===== config.mk =====
export PLATFORM = asap7
export DESIGN_NAME = av_udp_tx_queue
export DESIGN_NICKNAME = d
export VERILOG_FILES = /design/src/rtl/av_udp_tx_queue.sv
export SDC_FILE = /design/constraint.sdc
export NUM_CORES = 2
export LEC_CHECK = 0
export ABC_AREA = 1
export BUFFER_PORTS_ARGS = -buffer_cell BUFx2_ASAP7_75t_R
export CORE_MARGIN = 2
export CORE_UTILIZATION = 60
export CORNER = TC
export DETAILED_ROUTE_END_ITERATION = 6
export PLACE_DENSITY = 0.85
export SLEW_MARGIN = 15
export SYNTH_ARGS = -nofsm -noshare
export SYNTH_HDL_FRONTEND = slang
export SYNTH_SLANG_ARGS = --single-unit

===== constraint.sdc =====
# times in ps, capacitances in fF
create_clock -name clk -period 385 [get_ports clk]
set_input_delay 38.5 -clock clk [delete_from_list [all_inputs] [get_ports clk]]
set_output_delay 38.5 -clock clk [all_outputs]
set_load 5 [all_outputs]

===== src/rtl/av_udp_tx_queue.sv =====
// av_udp_tx_queue: Avalon-MM channel register file plus send-request FIFO that hands packets to a UDP transmitter; optional irq port under macro UDP_TX_IRQ_EN
module av_udp_tx_queue #(
    parameter int NUM_CH = 4,
    parameter int QDEPTH = 4
) (
    input  logic        clk,
    input  logic        reset,
    input  logic [6:0]  address,
    input  logic        write,
    input  logic        read,
    input  logic [31:0] writedata,
    output logic [31:0] readdata,
    output logic        tx_req,
    input  logic        tx_ack,
    input  logic        tx_done,
    output logic [15:0] length_o,
    output logic [15:0] checksum_o,
    output logic [15:0] local_port_o,
    output logic [15:0] remote_port_o,
    output logic [31:0] remote_IP_o,
    output logic [31:0] remote_MAC_LSB_o,
    output logic [15:0] remote_MAC_MSB_o,
    output logic        busy_o,
    output logic [3:0]  level_o
`ifdef UDP_TX_IRQ_EN
    ,
    output logic        irq
`endif
);
    localparam int CW = NUM_CH > 1 ? $clog2(NUM_CH) : 1;
    localparam int CS = 1 << CW;
    localparam int PW = $clog2(QDEPTH);
    typedef enum logic [1:0] {IDLE, REQ, WAIT} state_t;
    state_t state;
    logic [15:0] ch_len [CS];
    logic [15:0] ch_csum [CS];
    logic [15:0] ch_lport [CS];
    logic [15:0] ch_rport [CS];
    logic [31:0] ch_ip [CS];
    logic [31:0] ch_mac_lsb [CS];
    logic [15:0] ch_mac_msb [CS];
    logic [CW-1:0] fifo [QDEPTH];
    logic [PW-1:0] wp, rp;
    logic [3:0] cnt, wch;
    logic [CW-1:0] ci, hd;
    logic ovf, bad_ch, done;
    logic ch_hit, ctrl_wr, stat_wr, ch_ok, full, pop, push, set_ovf, set_bad, set_done;
    logic [31:0] status, ch_rd, rd_val;

    assign wch = address[6:3] - 4'd1;
    assign ci = wch[CW-1:0];
    assign ch_hit = address[6:3] != 4'd0 && int'(wch) < NUM_CH;
    assign ctrl_wr = write && address == 7'h00;
    assign stat_wr = write && address == 7'h01;
    assign ch_ok = int'(writedata[3:0]) < NUM_CH;
    assign full = cnt == 4'(QDEPTH);
    assign pop = state == IDLE && cnt != 4'd0;
    assign push = ctrl_wr && ch_ok && (!full || pop);
    assign set_ovf = ctrl_wr && ch_ok && full && !pop;
    assign set_bad = ctrl_wr && !ch_ok;
    assign set_done = (state == REQ && tx_ack && tx_done) || (state == WAIT && tx_done);
    assign hd = fifo[rp];
    assign level_o = cnt;
    assign status = {21'd0, done, bad_ch, ovf, cnt, 3'd0, busy_o};

    // channel register read mux; k = 7 is a hole in each channel window
    always_comb begin
        ch_rd = '0;
        case (address[2:0])
            3'd0: ch_rd = {16'd0, ch_len[ci]};
            3'd1: ch_rd = {16'd0, ch_csum[ci]};
            3'd2: ch_rd = {16'd0, ch_lport[ci]};
            3'd3: ch_rd = {16'd0, ch_rport[ci]};
            3'd4: ch_rd = ch_ip[ci];
            3'd5: ch_rd = ch_mac_lsb[ci];
            3'd6: ch_rd = {16'd0, ch_mac_msb[ci]};
            default: ch_rd = '0;
        endcase
    end

`ifdef UDP_TX_IRQ_EN
    logic irq_en;
    assign rd_val = address == 7'h01 ? status : address == 7'h02 ? {31'd0, irq_en} : ch_hit ? ch_rd : '0;
    assign irq = done & irq_en;
    // interrupt enable register
    always_ff @(posedge clk)
        if (reset) irq_en <= 1'b0;
        else if (write && address == 7'h02) irq_en <= writedata[0];
`else
    assign rd_val = address == 7'h01 ? status : ch_hit ? ch_rd : '0;
`endif

    // per-channel parameter registers
    always_ff @(posedge clk)
        if (reset) begin
            for (int i = 0; i < CS; i++) begin
                ch_len[i] <= 16'h0000;
                ch_csum[i] <= 16'h0BFF;
                ch_lport[i] <= 16'hAAAA;
                ch_rport[i] <= 16'hFDE2;
                ch_ip[i] <= 32'hAC1B01EB;
                ch_mac_lsb[i] <= 32'hD93049D0;
                ch_mac_msb[i] <= 16'hD4BD;
            end
        end else if (write && ch_hit) begin
            case (address[2:0])
                3'd0: ch_len[ci] <= writedata[15:0];
                3'd1: ch_csum[ci] <= writedata[15:0];
                3'd2: ch_lport[ci] <= writedata[15:0];
                3'd3: ch_rport[ci] <= writedata[15:0];
                3'd4: ch_ip[ci] <= writedata;
                3'd5: ch_mac_lsb[ci] <= writedata;
                3'd6: ch_mac_msb[ci] <= writedata[15:0];
                default: ;
            endcase
        end

    // send-request FIFO; pointers wrap naturally because QDEPTH is a power of two
    always_ff @(posedge clk)
        if (reset) begin
            wp <= '0;
            rp <= '0;
            cnt <= '0;
        end else begin
            if (push) fifo[wp] <= writedata[CW-1:0];
            wp <= wp + PW'(push);
            rp <= rp + PW'(pop);
            cnt <= cnt + {3'd0, push} - {3'd0, pop};
        end

    // sticky status flags: a set event in the same cycle beats a write-1-to-clear
    always_ff @(posedge clk)
        if (reset) begin
            ovf <= 1'b0;
            bad_ch <= 1'b0;
            done <= 1'b0;
        end else begin
            ovf <= set_ovf | (ovf & ~(stat_wr & writedata[8]));
            bad_ch <= set_bad | (bad_ch & ~(stat_wr & writedata[9]));
            done <= set_done | (done & ~(stat_wr & writedata[10]));
        end

    // registered read data with one cycle of latency
    always_ff @(posedge clk)
        if (reset) readdata <= '0;
        else readdata <= read ? rd_val : '0;

    // transmit handshake FSM; the snapshot is taken on the pop and held until the next pop
    always_ff @(posedge clk)
        if (reset) begin
            state <= IDLE;
            tx_req <= 1'b0;
            busy_o <= 1'b0;
            length_o <= 16'h0000;
            checksum_o <= 16'h0BFF;
            local_port_o <= 16'hAAAA;
            remote_port_o <= 16'hFDE2;
            remote_IP_o <= 32'hAC1B01EB;
            remote_MAC_LSB_o <= 32'hD93049D0;
            remote_MAC_MSB_o <= 16'hD4BD;
        end else begin
            case (state)
                IDLE: if (pop) begin
                    state <= REQ;
                    tx_req <= 1'b1;
                    busy_o <= 1'b1;
                    length_o <= ch_len[hd];
                    checksum_o <= ch_csum[hd];
                    local_port_o <= ch_lport[hd];
                    remote_port_o <= ch_rport[hd];
                    remote_IP_o <= ch_ip[hd];
                    remote_MAC_LSB_o <= ch_mac_lsb[hd];
                    remote_MAC_MSB_o <= ch_mac_msb[hd];
                end
                REQ: if (tx_ack) begin
                    state <= tx_done ? IDLE : WAIT;
                    tx_req <= 1'b0;
                    busy_o <= !tx_done;
                end
                WAIT: if (tx_done) begin
                    state <= IDLE;
                    busy_o <= 1'b0;
                end
                default: state <= IDLE;
            endcase
        end
endmodule


==> results by group <==
Drt
  • Drt wl/cell: just over 3 um
  • Iteration-0 DRC Markers: between 900 and 1k
  • Via count: around 45k
  • Drt drc: 0
  • WL M4: around 3.0 mm
  • Final WL: between 15 and 20 mm
  • M2 Wirelength: approximately 5.0 mm
  • M3 wire len: around 8 mm
  • Pre-antenna DRT Iters: 4
  • Drt via density: approximately 8.5
  • Final ANT Viol Nets: 0

Yosys
  • Cell variety after synth: 34
  • Ys Warns: 1
  • Synthesized cell area: 587 um^2
  • Syn Nets: 4842
  • Async SR Flop Fraction: 0%
  • Synth Area per Inst: approximately 0.12 um^2
  • Register area share after synthesis: between 30% and 40%
  • Synth Instances: ~4.8k
  • Synth Register Bits: between 700 and 800
  • Top_reg_cell synth: DFFHQNx1

Power
  • Pint: slightly below 5 mW
  • Worst vdd ir: slightly above 9 mV
  • Sequential Power Share: around two fifths
  • Post-layout total power: 7.73 mW
  • Sw Pwr: 2.78 mW
  • Lkg Pwr: slightly above 600 nW
  • Combinational Power Share: between 30% and 40%
  • PD cells: between 10000 and 15000 nW/um^2
  • Switch share: between 30 and 40%
  • Clock Power Share: about 25%

Layout
  • # diodes: 0
  • Fillcell total: between 4k and 5k
  • Multi-input gate area: between 300 and 400 um^2
  • Share of cells above drive strength 1: 23.0%
  • Area Overhead vs Synth: 7.78%
  • Nets@finish: 5017
  • Design area: 633 um^2
  • Register area: roughly 230 um^2

Worst setup path
  • Buf/Inv on CP: 3
  • Reg-to-Reg End: length_o[14]
  • Worst path required time: between 400 and 500 ps
  • Reg-to-reg critical path startpoint: rp[0]
  • CP endpoint: length_o[14]
  • CP delay by family, top: compound AO/OA/AOI/OAI gates
  • Crit path from: rp[0]
  • Critical Path Start Type: flop
  • Worst reg2reg path depth: 9
  • Crit-path cells: INVx2 > BUFx3 > AO21x1 > OAI22x1 > BUFx6f > AO21x1 > AO21x1 > AND2x2 > AOI21x1
  • Reg-to-reg slack, setup: -14 ps
  • Most used cell, CP: AO21x1
  • Max stage delay on crit path: 64 ps
  • Kind of critical path: reg2reg
  • Crit path max-delay cell type: DFFHQNx1
  • Crit path DAT: a little under 500 ps
  • Worst setup EP type: flop
  • Levels on crit path: 9
  • Worst Path Max Fanout: 85

Place
  • Cell Area, Placed: between 600 and 700 um^2
  • Placer Congestion: ~0.61
  • I/O Buffers: 226
  • Place WS: 3.93 ps
  • Post-DP HPWL: about 11 mm

Status
  • Outcome: complete, but fails checks
  • Failing checks: slew limit, setup timing

CTS
  • CTS tree: done
  • CTS Buffer Depth: 3
  • Cts bufs inserted: 42
  • Clock Latency Late Sink: roughly 110 ps
  • CTS Sinks: just under 800
  • Reg clk slew, reported paths: ~20 ps
  • H-tree levels: 2
  • Clock root buffer: BUFx8

Global routing
  • Largest net degree at the start of global routing: about 170
  • Global-route wire length before repair: between 20 and 25 mm
  • Vias in the first global route: approximately 39k
  • Total grt overflow: 0
  • Total GRT Usage: between 15 and 20%

Timing
  • Post-route minimum period: 399 ps
  • Fmax: 2.51 GHz
  • Setup Total Neg Slack: -121 ps
  • Fin Clk Skew: between 10 and 15 ps
  • Final period util: 104%
  • Final worst slack: -14.0 ps
  • Worst-Margin Slew: about 350 ps
  • Final Hold Viols: 0
  • Max-Slew Margin vs Limit: -10.6%
  • Final setup fails: 18
  • Fin. max-slew vios: 59

Floorplan
  • Initial core utilization: around 61%
  • DIE AREA: 1240 um^2
  • Core box area: approximately 970 um^2
  • Row cnt: between 100 and 150
  • Die Width: roughly 35 um
  • Number of primary I/O pins: 227
  • Die Y: between 30 and 40 um

Hold path
  • Min-Delay Path Class: in2reg

Run
  • Max-Cap Viols: 0
==> cells by family (layout without fill, tap and decap cells) <==
kind of cell	count (synthesis)	count (layout)	share of synthesized area, %
and+or+nand+nor	962	962	14.7
AOI/OAI and AO/OA	1964	1964	36.8
adders and majority gates	1	1	0.0348
xor gates and xnor gates	3	3	0.0820
DFF	775	775	38.5
buffers and inverters	1091	1299	9.96
==> worst min-delay path, stage by stage <==
cell     delay (ps)
BUFx2            16
BUFx2            19
BUFx2            19
NOR2x1           20
AOI21x1          13
==> how the worst min path moves through the flow <==
stage,to,startpoint,cells after the start,slack (ps)
global placement,ch_rport[3][15],ch_rport[3][15],1,51
detailed placement,ch_rport[3][15],ch_rport[3][15],1,52
finish,ch_rport[2][7],writedata[7],5,7
CTS,ch_rport[1][10],writedata[10],4,0.04
global route,ch_mac_lsb[2][22],writedata[22],4,1
floorplan,ch_mac_lsb[1][17],writedata[17],2,46
==> flip-flops by register name, summed over array words and instances (netlist names), 32 cells and up <==
register and flops:
ch_ip 128, ch_mac_lsb 128, ch_csum 64, ch_len 64, ch_lport 64, ch_mac_msb 64, ch_rport 64, readdata 32
remote_IP_o 32, remote_MAC_LSB_o 32
==> cells in the final DEF, fill, tap and decap left out, drive strengths merged <==
cell / count
XNOR2: 1
AO21: 623
OA22: 32
DFFHQN: 775
OR2: 1
FA: 1
NOR2: 65
AO31: 20
NAND3: 3
AND2: 258
AO22: 212
BUF: 546
AOI22: 41
AND4: 9
INV: 749
OAI21: 487
OR4: 2
NAND2: 515
OAI22: 27
CKINVDC: 4
OA21: 243
OR3: 34
AND3: 74
XOR2: 2
NOR3: 1
AOI21: 278
OA211: 1
==> Yosys cell counts (2+ instances only) <==
| master | instances | area (um^2) |
|---|---|---|
| BUFx3 | 17 | 1.49 |
| XOR2x2 | 2 | 0.321 |
| NOR2x2 | 14 | 2.04 |
| BUFx6f | 2 | 0.292 |
| AO31x2 | 20 | 4.67 |
| NAND2x1 | 507 | 44.4 |
| DFFHQNx1 | 775 | 226 |
| AOI22x1 | 41 | 5.98 |
| AND2x4 | 3 | 0.437 |
| OR4x1 | 2 | 0.204 |
| AND2x2 | 255 | 22.3 |
| INVx2 | 8 | 0.467 |
| BUFx2 | 324 | 23.6 |
| OAI22x1 | 27 | 3.94 |
| NOR2x1 | 51 | 4.46 |
| AND4x1 | 9 | 0.919 |
| AOI21x1 | 278 | 32.4 |
| OA21x2 | 243 | 24.8 |
| AO22x2 | 3 | 0.437 |
| NAND2x2 | 8 | 1.17 |
| INVx1 | 737 | 32.2 |
| OR3x1 | 34 | 2.97 |
| NAND3x1 | 3 | 0.481 |
| OAI21x1 | 487 | 56.8 |
| OA22x2 | 32 | 4.67 |
| BUFx4f | 3 | 0.350 |
| AO22x1 | 209 | 27.4 |
| AO21x1 | 623 | 54.5 |
| AND3x1 | 74 | 6.47 |
==> timing repair <==
item,in CTS,in global routing
hold buffers,76,1
endpoints found under the hold margin,189,2
resized for setup,0,1
setup buffers,0,2
setup endpoints to repair,0,51
==> cell type report <==
cell class	instances	share of cell area [%]
clock inverter	8	0.309
tap	288	1.33
sequential	775	35.7
multi-input combinational	2930	47.8
clock buffer	69	2.87
inverter	745	5.21
timing repair buffer	477	6.73
==> stage by stage <==
step	std cells	utilization (%)	hold slack, ps
floorplan	4796	-	45.6
global placement	5135	62.6	51.4
detailed placement	5135	62.6	51.8
CTS	5288	65.2	0.0425
global route	5292	65.3	0.981
finish	5292	65.3	7.23
==> per-layer routing <==
layer	vias up	share of wire, %	track usage [%]
M7	-	0	0
M6	0	0.0061	0
M5	2	3.6	3.30
M2	24139	31	34.1
M3	4351	47	31.1
M4	397	18	6.13
M1	16107	-	-
==> power by group through the flow <==
stage | clock network, mW | logic [mW] | registers, mW
CTS | 1.88 | 2.77 | 3.05
global route | 1.95 | 2.88 | 3.05
finish | 1.90 | 2.78 | 3.05
detailed placement | 0 | 2.75 | 3.13
global placement | 0 | 2.73 | 3.13
floorplan | 0 | 2.19 | 3.05
Note: power is estimated with default switching activity, not from simulation.
